--- src/rtl/inst_loader.sv ---
// ----------------------------------------------------------------------------
// inst_loader
//   Receives a byte stream and assembles it little-endian into 32-bit words.
//   Each completed word is written to instruction memory at
//   BASE_ADDR + 4*index. A load is started by `start` with a non-zero
//   `word_count`. It ends in DONE after the last word is written, or in IDLE
//   when it is aborted.
//
// Parameters
//   BASE_ADDR  : byte address of the first loaded word
//   CNT_WIDTH  : width of word_count
//
// Ports
//   clk        : clock; all state updates on the rising edge
//   rst_n      : asynchronous active-low reset
//   start      : load request, honoured only in IDLE or DONE
//   word_count : number of words to load, latched when start is accepted
//   abort      : synchronous cancel of the current load
//   rx_data    : incoming instruction byte
//   rx_valid   : rx_data is valid
//   rx_ready   : loader accepts a byte this cycle (RECV only)
//   wr_en      : one-cycle write strobe per assembled word
//   wr_addr    : byte address of the word being written (held when idle)
//   wr_data    : assembled instruction word (held when idle)
//   busy       : load in progress (RECV or WRITE)
//   done       : load finished; stays high until the next accepted start
// ----------------------------------------------------------------------------
module inst_loader #(
    parameter logic [31:0] BASE_ADDR = 32'h0000_0000,
    parameter int unsigned CNT_WIDTH = 16
) (
    input  logic                 clk,
    input  logic                 rst_n,
    input  logic                 start,
    input  logic [CNT_WIDTH-1:0] word_count,
    input  logic                 abort,
    input  logic [7:0]           rx_data,
    input  logic                 rx_valid,
    output logic                 rx_ready,
    output logic                 wr_en,
    output logic [31:0]          wr_addr,
    output logic [31:0]          wr_data,
    output logic                 busy,
    output logic                 done
);

    typedef enum logic [1:0] {
        IDLE  = 2'd0,
        RECV  = 2'd1,
        WRITE = 2'd2,
        DONE  = 2'd3
    } state_t;

    state_t               state;
    state_t               state_nxt;

    logic [CNT_WIDTH-1:0] total_q;     // latched word_count of the active load
    logic [CNT_WIDTH-1:0] index_q;     // index of the word being assembled
    logic [1:0]           byte_cnt_q;  // bytes already held for this word
    logic [23:0]          partial_q;   // first three bytes of the word
    logic [CNT_WIDTH:0]   index_inc;   // one bit wider so the compare cannot wrap
    logic                 accept;

    // abort outranks a byte handshake in the same cycle
    assign accept    = (state == RECV) && rx_valid && !abort;
    assign index_inc = {1'b0, index_q} + {{CNT_WIDTH{1'b0}}, 1'b1};

    // ------------------------------------------------------------------
    // State register
    // ------------------------------------------------------------------
    always_ff @(posedge clk or negedge rst_n) begin
        if (!rst_n) begin
            state <= IDLE;
        end else begin
            state <= state_nxt;
        end
    end

    // ------------------------------------------------------------------
    // Next state and state-decoded outputs
    // ------------------------------------------------------------------
    always_comb begin
        state_nxt = state;
        rx_ready  = 1'b0;
        wr_en     = 1'b0;
        busy      = 1'b0;
        done      = 1'b0;
        unique case (state)
            IDLE, DONE: begin
                done = (state == DONE);
                if (start) begin
                    state_nxt = (word_count == '0) ? DONE : RECV;
                end
            end
            RECV: begin
                rx_ready = 1'b1;
                busy     = 1'b1;
                if (abort) begin
                    state_nxt = IDLE;
                end else if (accept && (byte_cnt_q == 2'd3)) begin
                    state_nxt = WRITE;
                end
            end
            WRITE: begin
                wr_en = 1'b1;
                busy  = 1'b1;
                if (abort) begin
                    state_nxt = IDLE;
                end else if (index_inc < {1'b0, total_q}) begin
                    state_nxt = RECV;
                end else begin
                    state_nxt = DONE;
                end
            end
            default: state_nxt = IDLE;
        endcase
    end

    // ------------------------------------------------------------------
    // Datapath: word assembly, counters and the registered write port.
    // wr_addr/wr_data load on the fourth byte, so they are valid
    // throughout WRITE and then hold their values.
    // ------------------------------------------------------------------
    always_ff @(posedge clk or negedge rst_n) begin
        if (!rst_n) begin
            total_q    <= '0;
            index_q    <= '0;
            byte_cnt_q <= '0;
            partial_q  <= '0;
            wr_addr    <= '0;
            wr_data    <= '0;
        end else begin
            unique case (state)
                IDLE, DONE: begin
                    if (start && (word_count != '0)) begin
                        total_q    <= word_count;
                        index_q    <= '0;
                        byte_cnt_q <= '0;
                    end
                end
                RECV: begin
                    if (abort) begin
                        byte_cnt_q <= '0;
                    end else if (accept) begin
                        unique case (byte_cnt_q)
                            2'd0: partial_q[7:0]   <= rx_data;
                            2'd1: partial_q[15:8]  <= rx_data;
                            2'd2: partial_q[23:16] <= rx_data;
                            default: begin
                                wr_data <= {rx_data, partial_q};
                                wr_addr <= BASE_ADDR + 32'({index_q, 2'b00});
                            end
                        endcase
                        byte_cnt_q <= byte_cnt_q + 2'd1;
                    end
                end
                WRITE: begin
                    index_q <= index_q + {{(CNT_WIDTH-1){1'b0}}, 1'b1};
                end
                default: ;
            endcase
        end
    end

endmodule

--- config.mk ---
export PLATFORM = asap7
export DESIGN_NAME = inst_loader
export DESIGN_NICKNAME = d
export VERILOG_FILES = /design/src/rtl/inst_loader.sv
export SDC_FILE = /design/constraint.sdc
export NUM_CORES = 1
export LEC_CHECK = 0
export BUFFER_PORTS_ARGS = -buffer_cell BUFx2_ASAP7_75t_R
export CAP_MARGIN = 20
export CORE_ASPECT_RATIO = 1.5
export CORE_UTILIZATION = 30
export CORNER = TC
export DETAILED_ROUTE_END_ITERATION = 6
export GPL_ROUTABILITY_DRIVEN = 1
export PLACE_DENSITY = 0.56
export SKIP_CTS_REPAIR_TIMING = 1
export SLEW_MARGIN = 20
export SYNTH_ARGS = -nofsm -noshare
export SYNTH_HDL_FRONTEND = slang
export SYNTH_SLANG_ARGS = --single-unit
--- constraint.sdc ---
# times in ps, capacitances in fF
create_clock -name clk -period 530 [get_ports clk]
set_clock_uncertainty 15 [all_clocks]
set_input_delay 106 -clock clk [delete_from_list [all_inputs] [get_ports clk]]
set_output_delay 106 -clock clk [all_outputs]
set_load 3 [all_outputs]
== After elaboration in Yosys (flattened, before gate mapping) ==
Cells that the tools add are included.

* Add/sub/neg operators: 3
* $mul: 0
* Divide/modulo/power cells: 0
* Order comparisons: 1
* Eq/ne operators: 10
* Shifts and indexed selects: 0
* Multiplexer cells: 17
* Bitwise gates (word level): 2
* Reductions and logical operators: 22

{| class="wikitable"
|+ Operators with widths
! kind !! number
|-
| case mux 16 bit (2 select lines) || 1
|-
| two-way mux 2 bit || 9
|-
| adder 16 x 1 -> 17 bit (second input constant) || 1
|-
| < comparator 17 x 16 -> 1 bit || 1
|-
| adder 16 x 1 -> 16 bit (second input constant) || 1
|-
| zero test 16 bit || 1
|-
| two-way mux 16 bit || 1
|-
| AND reduction 4 bit || 4
|-
| nonzero test 16 bit || 1
|-
| == test 2 bit (second input constant) || 4
|-
| case mux 2 bit (3 select lines) || 1
|-
| AND reduction 2 bit || 3
|-
| == test 2 x 1 -> 1 bit (second input constant) || 2
|-
| logical AND 1 bit || 4
|-
| zero test 2 bit || 2
|-
| two-way mux 1 bit || 4
|-
| != test 2 bit (second input constant) || 2
|-
| case mux 2 bit (2 select lines) || 1
|-
| nonzero test 2 bit || 2
|-
| OR reduction 2 bit || 2
|-
| != test 3 x 2 -> 1 bit (second input constant) || 1
|-
| != test 3 bit (second input constant) || 1
|-
| AND reduction 3 bit || 1
|-
| OR reduction 3 bit || 1
|-
| 3 further kinds || 4
|}

* Bits in registers: 108
* Latch bits: 0
* Memory bits (writable): 0
* Bits in read-only memories: 0
* Input port bits: 29
* Logic and storage cells: 64
* Memories: 0

== Logic depth before layout (Yosys ltp) ==
Gate-level depths: netlist of run 1.

* Word-level depth: 7
* Gate-level depth with buffers: 10
* Depth with buffers taken out: 8

== Worst setup path after synthesis of run 1 ==
No wires, ideal clock.

* Kind: reg-to-reg
* Start point: reg index_q[1]
* End point: reg state[1]
* Arrival: 377.3 ps
* Data required time: 496.2 ps
* Setup slack: 118.9 ps
* Stages on the path, launching flop included: 10
* Path buffers: 1
* Cell sequence: DFFASRHQNx1 > OR4x2 > OR3x1 > BUFx6f > OR3x2 > XOR2x2 > XOR2x2 > AND5x1 > OA21x2 > OA21x2

* Longest elaborated chain between the ends: 5

{| class="wikitable"
|+ RTL lines
! what !! line !! text
|-
| start: declaration || 58 || <nowiki>logic [CNT_WIDTH-1:0] index_q;</nowiki>
|-
| start signal: assignment || 158 || <nowiki>index_q <= index_q + {{(CNT_WIDTH-1){1'b0}}, 1'b1};</nowiki>
|-
| adder 16 x 1 -> 17 bit || 66 || <nowiki>assign index_inc = {1'b0, index_q} + {{CNT_WIDTH{1'b0}}, 1'b1};</nowiki>
|-
| < comparator 17 x 16 -> 1 bit || 109 || <nowiki>end else if (index_inc < {1'b0, total_q}) begin</nowiki>
|-
| two-way mux 2 bit || 109 ||
|-
| two-way mux 2 bit || 107 || <nowiki>if (abort) begin</nowiki>
|-
| case mux 2 bit (3 select lines) || 88 || <nowiki>unique case (state)</nowiki>
|-
| end signal: assignment || 75 || <nowiki>state <= state_nxt;</nowiki>
|-
| end: declaration || 54 || <nowiki>state_t state;</nowiki>
|}

No other way between the ends.
A chain may end at the register's enable or synchronous reset.

== Worst setup path after layout of run 1 ==
* Start point: reg state[1]
* End point: out busy

* Longest elaborated chain between the ends: 3
* Elaborated cells between the ends (all ways): 4
* Classes of those cells: eq/ne (2); mux (1); reduce/logical (1)

{| class="wikitable"
|+ RTL lines
! what !! line !! text
|-
| == test 2 x 1 -> 1 bit or == test 2 bit (tied branches) || 88 ||
|-
| OR reduction 2 bit (no source line) (*) || - ||
|-
| two-way mux 1 bit (*) || 88 ||
|-
| end: declaration || 43 || <nowiki>output logic busy,</nowiki>
|}

Mark *: on every way between the ends. The rest lies on a longest branch, timed or not.

==> results of run 1 <==
[worst min path at each step]
stage | slack (ps) | cells past startpoint | to
final | 35 | 2 | state[0]
after CTS | 31 | 2 | state[0]
after floorplan | 53 | 2 | total_q[0]
after detailed placement | 55 | 2 | wr_data[24]
after global routing | 30 | 2 | state[0]
after global placement | 55 | 2 | wr_data[30]
[stage by stage]
step | instances | hold slack [ps] | setup WS (ps)
finish | 897 | 34.9 | 90.2
global route | 897 | 29.8 | 74.4
CTS | 897 | 31.2 | 86.3
detailed placement | 881 | 54.6 | 93.7
global placement | 881 | 54.9 | 97.0
floorplan | 691 | 53.2 | 119
[registers in the layout (all words and copies together) (netlist names)]
register / cells
byte_cnt_q: 2
partial_q: 24
wr_addr: 16
state: 2
index_q: 16
total_q: 16
wr_data: 32
[cell type report]
cell class                 instances  area [µm²]  share of cell area [%]
clock buffer                      13        1.57                    1.64
clock inverter                     3       0.510                   0.532
inverter                          80        3.51                    3.66
multi-input combinational        334        33.0                    34.4
sequential                       108        40.9                    42.7
tap                              148        4.32                    4.50
tie                              124        5.42                    5.66
timing repair buffer              87        6.63                    6.92
[critical path: cells and delay by family, from the launching register on]
| family | cells | cell delay [ps] |
|---|---|---|
| DFF | 1 | 96 |
| and+or+nand+nor | 2 | 83 |
| buffers and inverters | 2 | 68 |
[power by group]
part	switching [mW]	internal, mW
registers	0.0693	0.331
clock network	0.0829	0.0583
logic	0.208	0.201
[cells in the mapped netlist, types with 2 or more instances]
cell	instances
OA21x2	58
AO22x1	5
XOR2x2	5
INVx1	79
OR4x1	6
BUFx2	42
NAND2x1	58
OAI21x1	7
DFFASRHQNx1	108
XNOR2x2	6
AO221x1	2
OR2x2	7
OAI22x1	2
AOI21x1	3
AO32x1	8
OR5x1	3
OR3x2	2
OR3x1	7
MAJx2	3
AND3x1	17
AND2x2	13
OA211x2	5
AND4x1	7
BUFx6f	2
NOR2x1	32
AO21x1	70
[metal layers]
layer | vias to the layer above | share of wire [%] | track usage, %
M1 | 2080 | - | -
M2 | 3028 | 40 | 13.2
M3 | 224 | 52 | 13.1
M4 | 50 | 5.6 | 1.78
M5 | 0 | 2.5 | 1.59
M6 | 0 | 0 | 0
M7 | - | 0 | 0
[cells by family after synthesis]
group	after synthesis	share of synthesized area [%]
compound gates	164	20.6
xor+xnor	12	2.39
fa+ha+maj	3	0.486
buf+inv	125	8.59
flops	108	50.6
other cells	2	0.108
simple gates	155	17.3
==> out/results.env, run 1 <==
CP.ARRIVAL_PS=319
CLK-INSERTION-DELAY-LATE_PS=69
HPWLAFTERDP_UM=1250
R2R-START='index_q[0]'
DIE_AR_UM2=341
SEQ_AREA_FRAC_SYNTH_PCT=50.6
IO_BUFFER_COUNT=80
ROUTED-WL-M4_UM=95
DRT-VIAS-PER-INSTANCE=6.00
CLKSINKCOUNT=108
LARGEST_AREA_CONTRIBUTOR_IN_THE_SYNTHESIZED_NETLIST='DFFASRHQNx1'
SYNTH_AREA_PER_CELL_UM2=0.142
CP.REQUIRED_PS=409
M2_LENGTH_UM=669
SYNTH-ASYNC-RESET-RATIO_PCT=100
DRTITER0DRC=54
INITIAL_CORE_UTIL_PCT=30.4
DIEWIDTH_UM=15.4
GRT_OVERFLOW=0
VDD_DROP_MAX_uV=2060
WIRELENGTH_UM=1680
GRT_SETUP_UNREPAIRED='false'
CRITPATHCAPTURETYPE='primary output'
WORSTSETUPPATHTYPE='register to primary output'
ROUTE.M3.WL_UM=875
YOSYS_WARNINGS=1
FMAX_GHz=2.27
NETLIST_TOP_CELLS_AREA='DFFASRHQNx1 51%, AO21x1 7.6%, OA21x2 7.3%, NAND2x1 6.3%, INVx1 4.3%'
FINAL-HOLD-VIOLATION-COUNT=0
NUMBER_OF_FLIP_FLOPS_AND_LATCHES_IN_THE_SYNTHESIZED_NETLIST=108
DR.PASS1.ITERS=4
N_ANTENNA_CELL=0
GRTUSAGETOTAL_PCT=6.12
NUM_IO_PINS=97
DRT_DRC_VIOLATIONS_LEFT=0
CRITICAL_PATH.MOST_COMMON_CELL='NAND2x1'
SLEW_VIOLATIONS=0
TRITONCTS='done'
CLK_PIN_SLEW_PS=31
GPL.FINAL_WEIGHTED_CONGESTION=0.527
CRIT_PATH_END='busy'
PLACE_AREA_UM2=93.8
FIN_NETS=773
GRT_MAX_DEGREE=63
TIMING.HOLD.WORST.START='abort'
CRIT_CHAIN='INVx2, NAND2x1, NAND2x1, BUFx2'
WORST_PATH_CELL_WITH_THE_LONGEST_STAGE_DELAY='DFFASRHQNx1'
LAYOUT.FILLER_CELLS=1337
FINALCOREUTILIZATION_PCT=36.0
DRT.ANTENNA.VIOLATING_NETS=0
TIMING.RR.END='state[1]'
GATE_COUNT_POST_SYNTH=569
GRT_PASS1_VIAS=5012
GRT_PASS1_WL_UM=2630
POWER.TOTAL_mW=0.950
AREA_GROWTH_SYN_TO_LAYOUT_PCT=18.4
SETUP_TNS_PS=0
FF2FF_SETUP_SLACK_PS=91
MIN_PERIOD_OVER_PERIOD_PCT=83.0
P_LEAK_nW=66.4
RUN_STATUS='completed'
DESIGN.CORE.AREA_UM2=266
CAP_VIOLATIONS=0
SLOWEST_DELAY_PS=96
FINAL_PERIOD_MINUS_WORST_SETUP_SLACK_PS=440
CRITPATHLAUNCHTYPE='register'
CTSROOTBUFFERMASTER='BUFx4'
CTS_MAX_LEVEL=3
SLEW_AT_THE_PIN_CLOSEST_TO_ITS_MAX_SLEW_LIMIT_PS=223
MIN_PATH_TYPE='input port to register'
NUM_VIAS=5382
POST_ROUTE_CELLS_DRIVE_ABOVE_1_SHARE_PCT=27.6
CTS_BUFFERS=9
PWR_DENSITY_CELL_nW_PER_UM2=9910
RR_WORST_DEPTH=8
SYN-CELL-AREA_UM2=81.0
MOSTFREQUENTLAYOUTCELLS='108 x DFFASRHQNx1, 108 x TIEHIx1, 80 x BUFx2, 79 x INVx1, 70 x AO21x1'
NUMBER_OF_ENDPOINTS_FAILING_SETUP_AT_THE_FINAL_STAGE=0
FINAL_CELL_AREA_UM2=95.9
SYNTHDISTINCTLIBCELLS=38
CTS_BUFFER_DEPTH=2
MAX_SLEW_MARGIN_PCT=30.4
YS.FLOP_TYPE='DFFASRHQNx1'
CRITPATHLAUNCH='state[1]'
DIE_HEIGHT_UM=22.1
PLACEMENTROWS=74
TIMING.CRITICAL_PATH.FANOUT_MAX=7
SYNTH_TOP_AREA_SHARE_PCT=50.6
DRT-WIRELENGTH-PER-CELL_UM=1.88
(Power assumes the default switching activity.)
==> inputs of run 2 (changes only) <==
- clock period: 530 -> 450 ps (I/O delays scaled with it)
==> out/results.env, run 2 (synthesis results as in run 1) <==
MOSTFREQUENTLAYOUTCELLS='108 x DFFASRHQNx1, 108 x TIEHIx1, 80 x BUFx2, 79 x INVx1, 70 x AO21x1'
R2R-START='index_q[6]'
DRTITER0DRC=109
SLEW_AT_THE_PIN_CLOSEST_TO_ITS_MAX_SLEW_LIMIT_PS=191
CLK-INSERTION-DELAY-LATE_PS=70
MIN_PERIOD_OVER_PERIOD_PCT=91.0
CLKSINKCOUNT=108
SHARE_CLK_OF_TOTAL_POWER_PCT=14.1
SLEW_VIOLATIONS=0
CTS_BUFFER_DEPTH=2
GPL.FINAL_WEIGHTED_CONGESTION=0.530
GRTUSAGETOTAL_PCT=6.07
HPWLAFTERDP_UM=1290
POWER_SWITCHING_mW=0.426
PRE_CTS_WS_PS=47.0
CRITPATHCAPTURETYPE='register'
POWER.SEQUENTIAL.FRACTION_PCT=41.2
CTSROOTBUFFERMASTER='BUFx4'
DR.PASS1.ITERS=3
NETSWITCHINGFRACTION_PCT=37.9
MAX_SLEW_MARGIN_PCT=40.2
GRT_PASS1_WL_UM=2610
CRITPATHLAUNCHTYPE='register'
VDD_DROP_MAX_uV=2510
TIMING.HOLD.WORST.START='abort'
PWR_DENSITY_CELL_nW_PER_UM2=11600
BIGGEST_REGS='wr_data (32), partial_q (24)'
FINALCOREUTILIZATION_PCT=36.3
COMBINATIONALPOWERSHARE_PCT=44.7
PLACEMENTROWS=74
IO_BUFFER_COUNT=80
DRT.ANTENNA.VIOLATING_NETS=0
NUMPLACEDINSTANCES=894
FINAL_CRITICAL_PATH_SETUP_SLACK_PS=40.3
INITIAL_CORE_UTIL_PCT=30.4
RR_WORST_DEPTH=8
SLOWEST_DELAY_PS=81
TIMING.CRITICAL_PATH.FANOUT_MAX=6
TIMING.RR.END='state[1]'
FF2FF_SETUP_SLACK_PS=40
GRT_SETUP_UNREPAIRED='false'
GRT_PASS1_VIAS=4964
DIE_AR_UM2=341
NUM_IO_PINS=97
DRT_DRC_VIOLATIONS_LEFT=0
CP.REQUIRED_PS=488
DRT-WIRELENGTH-PER-CELL_UM=1.85
CLK_PIN_SLEW_PS=31
GRT_OVERFLOW=0
CTS_BUFFERS=9
FINAL-HOLD-VIOLATION-COUNT=0
DIE_HEIGHT_UM=22.1
CRIT_CHAIN='OR3x1, OR3x1, OR3x2, XOR2x2, XOR2x2, AND5x1, OA21x2, OA21x2'
NUMBER_OF_ENDPOINTS_FAILING_SETUP_AT_THE_FINAL_STAGE=0
DRT-VIAS-PER-INSTANCE=5.97
WIRELENGTH_UM=1690
MAX_FLOP_REGISTER='wr_data'
P_INT_mW=0.697
FMAX_GHz=2.44
CP.ARRIVAL_PS=447
P_LEAK_nW=68.5
FINAL-INSTANCE-COUNT-EXCL-FILL=910
LARGEST_REGISTER_FFS=32
TRITONCTS='done'
CAP_VIOLATIONS=0
NUM_VIAS=5429
N_ANTENNA_CELL=0
HOLD-PATH-CELL-COUNT=2
RUN_STATUS='completed'
DIEWIDTH_UM=15.4
FINAL_PERIOD_MINUS_WORST_SETUP_SLACK_PS=410
SETUP_TNS_PS=0
FIN_NETS=786
DESIGN.CORE.AREA_UM2=266
CTS_MAX_LEVEL=3
AREA_GROWTH_SYN_TO_LAYOUT_PCT=19.5
MIN_PATH_TYPE='input port to register'
WORST_PATH_CELL_WITH_THE_LONGEST_STAGE_DELAY='DFFASRHQNx1'
POST_ROUTE_CELLS_DRIVE_ABOVE_1_SHARE_PCT=28.9
MIN_TO='state[0]'
GRT_MAX_DEGREE=55
WORSTSETUPPATHTYPE='register to register'
## run 2: cell types whose count changed in the layout (fill, tap and decap cells not counted)
| cell | previous run | this run |
|---|---|---|
| INVx3 | 1 | 2 |
| CKINVDCx5p33 | 1 | 0 |
| BUFx10 | 3 | 1 |
| INVx6 | 1 | 2 |
| BUFx6f | 1 | 4 |
| BUFx3 | 6 | 17 |
## run 2: worst max-delay path by stage
| stage | start | end | slack [ps] | cells past startpoint |
|---|---|---|---|---|
| finish | index_q[6] | state[1] | 40 | 8 |
| global route | index_q[6] | state[1] | 32 | 8 |
| CTS | index_q[6] | state[1] | 40 | 8 |
| detailed placement | index_q[6] | state[1] | 47 | 8 |
| global placement | index_q[6] | state[1] | 51 | 8 |
| floorplan | index_q[1] | state[1] | 39 | 9 |
## run 2: worst max-delay path, delay by kind of cell, from the launching register on
| kind | cells | cell delay, ps |
|---|---|---|
| simple gates | 4 | 187 |
| compound gates | 2 | 43 |
| xor+xnor | 2 | 66 |
| flops | 1 | 81 |
## run 2: layout make-up
cell class	count	area, µm²
fill	1370	170
multi-input combinational	334	33.0
tie	124	5.42
inverter	80	3.51
clock buffer	12	1.37
tap	148	4.32
sequential	108	40.9
timing repair buffer	100	7.83
clock inverter	4	0.379
## run 2: per-layer routing
| metal | global-route usage [%] | vias up | wire length (µm) |
|---|---|---|---|
| M6 | 0 | 0 | 0 |
| M5 | 1.84 | 0 | 49 |
| M7 | 0 | - | 0 |
| M1 | - | 2106 | - |
| M2 | 12.8 | 3040 | 658 |
| M3 | 13.1 | 235 | 877 |
| M4 | 1.79 | 48 | 98 |
## run 2: per-stage QoR
stage,power [mW],instance area (µm²),hold slack [ps]
after floorplan,0.864,86.3,53.2
after global placement,0.978,95.0,55.4
after detailed placement,0.979,95.0,55.4
after CTS,1.14,96.8,14.7
after global routing,1.17,96.8,13.3
final,1.12,96.8,18.1
## run 2: power by group through the flow
| stage | clock [mW] | combinational [mW] | sequential [mW] |
|---|---|---|---|
| floorplan | 0 | 0.402 | 0.462 |
| global placement | 0 | 0.504 | 0.474 |
| detailed placement | 0 | 0.506 | 0.473 |
| CTS | 0.162 | 0.508 | 0.465 |
| global route | 0.169 | 0.530 | 0.471 |
| finish | 0.158 | 0.502 | 0.463 |
==> inputs of run 3 (changes only) <==
- RECOVER_POWER: unset -> 25
==> out/results.env, run 3 (synthesis results as in run 1) <==
RR_WORST_DEPTH=8
DR.PASS1.ITERS=3
DIEWIDTH_UM=15.4
FMAX_GHz=2.44
VDD_DROP_MAX_uV=2510
AREA_GROWTH_SYN_TO_LAYOUT_PCT=19.4
DRT-VIAS-PER-INSTANCE=5.97
GRT_OVERFLOW=0
FINAL_CRITICAL_PATH_SETUP_SLACK_PS=40.3
PWR_DENSITY_CELL_nW_PER_UM2=11600
CRITPATHLAUNCHTYPE='register'
FINAL_PERIOD_MINUS_WORST_SETUP_SLACK_PS=410
CLK-INSERTION-DELAY-LATE_PS=70
CTS_MAX_LEVEL=3
CTS_BUFFER_DEPTH=2
GRT_MAX_DEGREE=55
TIMING.CRITICAL_PATH.FANOUT_MAX=6
GRTUSAGETOTAL_PCT=6.07
POWER.TOTAL_mW=1.12
FF_LATCH_AREA_UM2=40.9
HPWLAFTERDP_UM=1290
NUMPLACEDINSTANCES=894
SLEW_VIOLATIONS=0
NUM_IO_PINS=97
ROUTED-WL-M4_UM=96
MIN_TO='state[0]'
WIRELENGTH_UM=1690
CRITPATHCAPTURETYPE='register'
FINAL-HOLD-VIOLATION-COUNT=0
P_INT_mW=0.697
GRT_PASS1_WL_UM=2610
CP.REQUIRED_PS=488
CLKSINKCOUNT=108
INITIAL_CORE_UTIL_PCT=30.4
POWER.SEQUENTIAL.FRACTION_PCT=41.2
NETSWITCHINGFRACTION_PCT=37.9
GRT_PASS1_VIAS=4964
CAP_VIOLATIONS=0
GRT_SETUP_UNREPAIRED='false'
RUN_STATUS='completed'
DRT_DRC_VIOLATIONS_LEFT=0
WORSTSETUPPATHTYPE='register to register'
SLEW_AT_THE_PIN_CLOSEST_TO_ITS_MAX_SLEW_LIMIT_PS=259
ROUTE.M3.WL_UM=877
MINIMUM_HOLD_SLACK_PS=18.2
PRE_CTS_WS_PS=47.0
IO_BUFFER_COUNT=80
LARGEST_REGISTER_FFS=32
DRT-WIRELENGTH-PER-CELL_UM=1.85
CTSROOTBUFFERMASTER='BUFx4'
N_ANTENNA_CELL=0
DIE_AR_UM2=341
TRITONCTS='done'
DIE_HEIGHT_UM=22.1
R2R-START='index_q[6]'
P_LEAK_nW=68.3
PLACEMENTROWS=74
FIN_NETS=786
DESIGN.CORE.AREA_UM2=266
TIMING.HOLD.WORST.START='abort'
NUMBER_OF_ENDPOINTS_FAILING_SETUP_AT_THE_FINAL_STAGE=0
FINAL-INSTANCE-COUNT-EXCL-FILL=910
DRTITER0DRC=112
GPL.FINAL_WEIGHTED_CONGESTION=0.530
MIN_PATH_TYPE='input port to register'
CLK_PIN_SLEW_PS=31
TIMING.RR.END='state[1]'
FF2FF_SETUP_SLACK_PS=40
SETUP_TNS_PS=0
SHARE_CLK_OF_TOTAL_POWER_PCT=14.1
CTS_BUFFERS=9
AREA_OCCUPIED_BY_MULTI_INPUT_GATES_UM2=33.0
CP.ARRIVAL_PS=447
BIGGEST_REGS='wr_data (32), partial_q (24)'
HOLD-PATH-CELL-COUNT=2
DRT.ANTENNA.VIOLATING_NETS=0
POST_ROUTE_CELLS_DRIVE_ABOVE_1_SHARE_PCT=28.9
MOSTFREQUENTLAYOUTCELLS='108 x DFFASRHQNx1, 108 x TIEHIx1, 82 x BUFx2, 79 x INVx1, 70 x AO21x1'
MAX_SLEW_MARGIN_PCT=19.0
M2_LENGTH_UM=662
MIN_PERIOD_OVER_PERIOD_PCT=91.0
NUM_VIAS=5431
MAX_FLOP_REGISTER='wr_data'
COMBINATIONALPOWERSHARE_PCT=44.7
LAYOUT.FILLER_CELLS=1372
POWER_SWITCHING_mW=0.426
-- run 3: critical path, cell delays in order, from the launching register on --
cell	delay, ps
DFFASRHQNx1	81
OR3x1	51
OR3x1	51
OR3x2	48
XOR2x2	33
XOR2x2	33
AND5x1	38
OA21x2	23
OA21x2	20
-- run 3: area by class of cell --
class / count / share of cell area (%)
Clock buffer: 12 / 1.42
Clock inverter: 4 / 0.392
Inverter: 80 / 3.63
Multi-Input combinational cell: 334 / 34.1
Sequential cell: 108 / 42.3
Tap cell: 148 / 4.46
Tie cell: 124 / 5.61
Timing Repair Buffer: 100 / 8.01
-- run 3: power by group through the flow --
stage	logic (mW)	clock network [mW]	registers, mW
2_1_floorplan	0.402	0	0.462
3_5_place_dp	0.506	0	0.473
4_1_cts	0.508	0.162	0.465
5_1_grt	0.530	0.169	0.471
6_report	0.502	0.158	0.463
3_3_place_gp	0.504	0	0.474
-- run 3: through the flow --
stage,utilization [%],instance area [µm²]
6_report,36.3,96.7
4_1_cts,36.3,96.8
3_3_place_gp,35.7,95.0
3_5_place_dp,35.7,95.0
2_1_floorplan,-,86.3
5_1_grt,36.3,96.7
-- run 3: layer usage --
metal,global-route usage [%],up-vias,share of wire [%]
M1,-,2106,-
M6,0,0,0
M7,0,-,0
M4,1.79,48,5.7
M3,13.1,230,52
M2,12.8,3047,39
M5,1.84,0,3.0
-- run 3: how the worst max path moves through the flow --
stage	startpoint	endpoint	slack, ps	depth (start not counted)
after floorplan	index_q[1]	state[1]	39	9
after global placement	index_q[6]	state[1]	51	8
after detailed placement	index_q[6]	state[1]	47	8
after CTS	index_q[6]	state[1]	40	8
after global routing	index_q[6]	state[1]	32	8
final	index_q[6]	state[1]	40	8
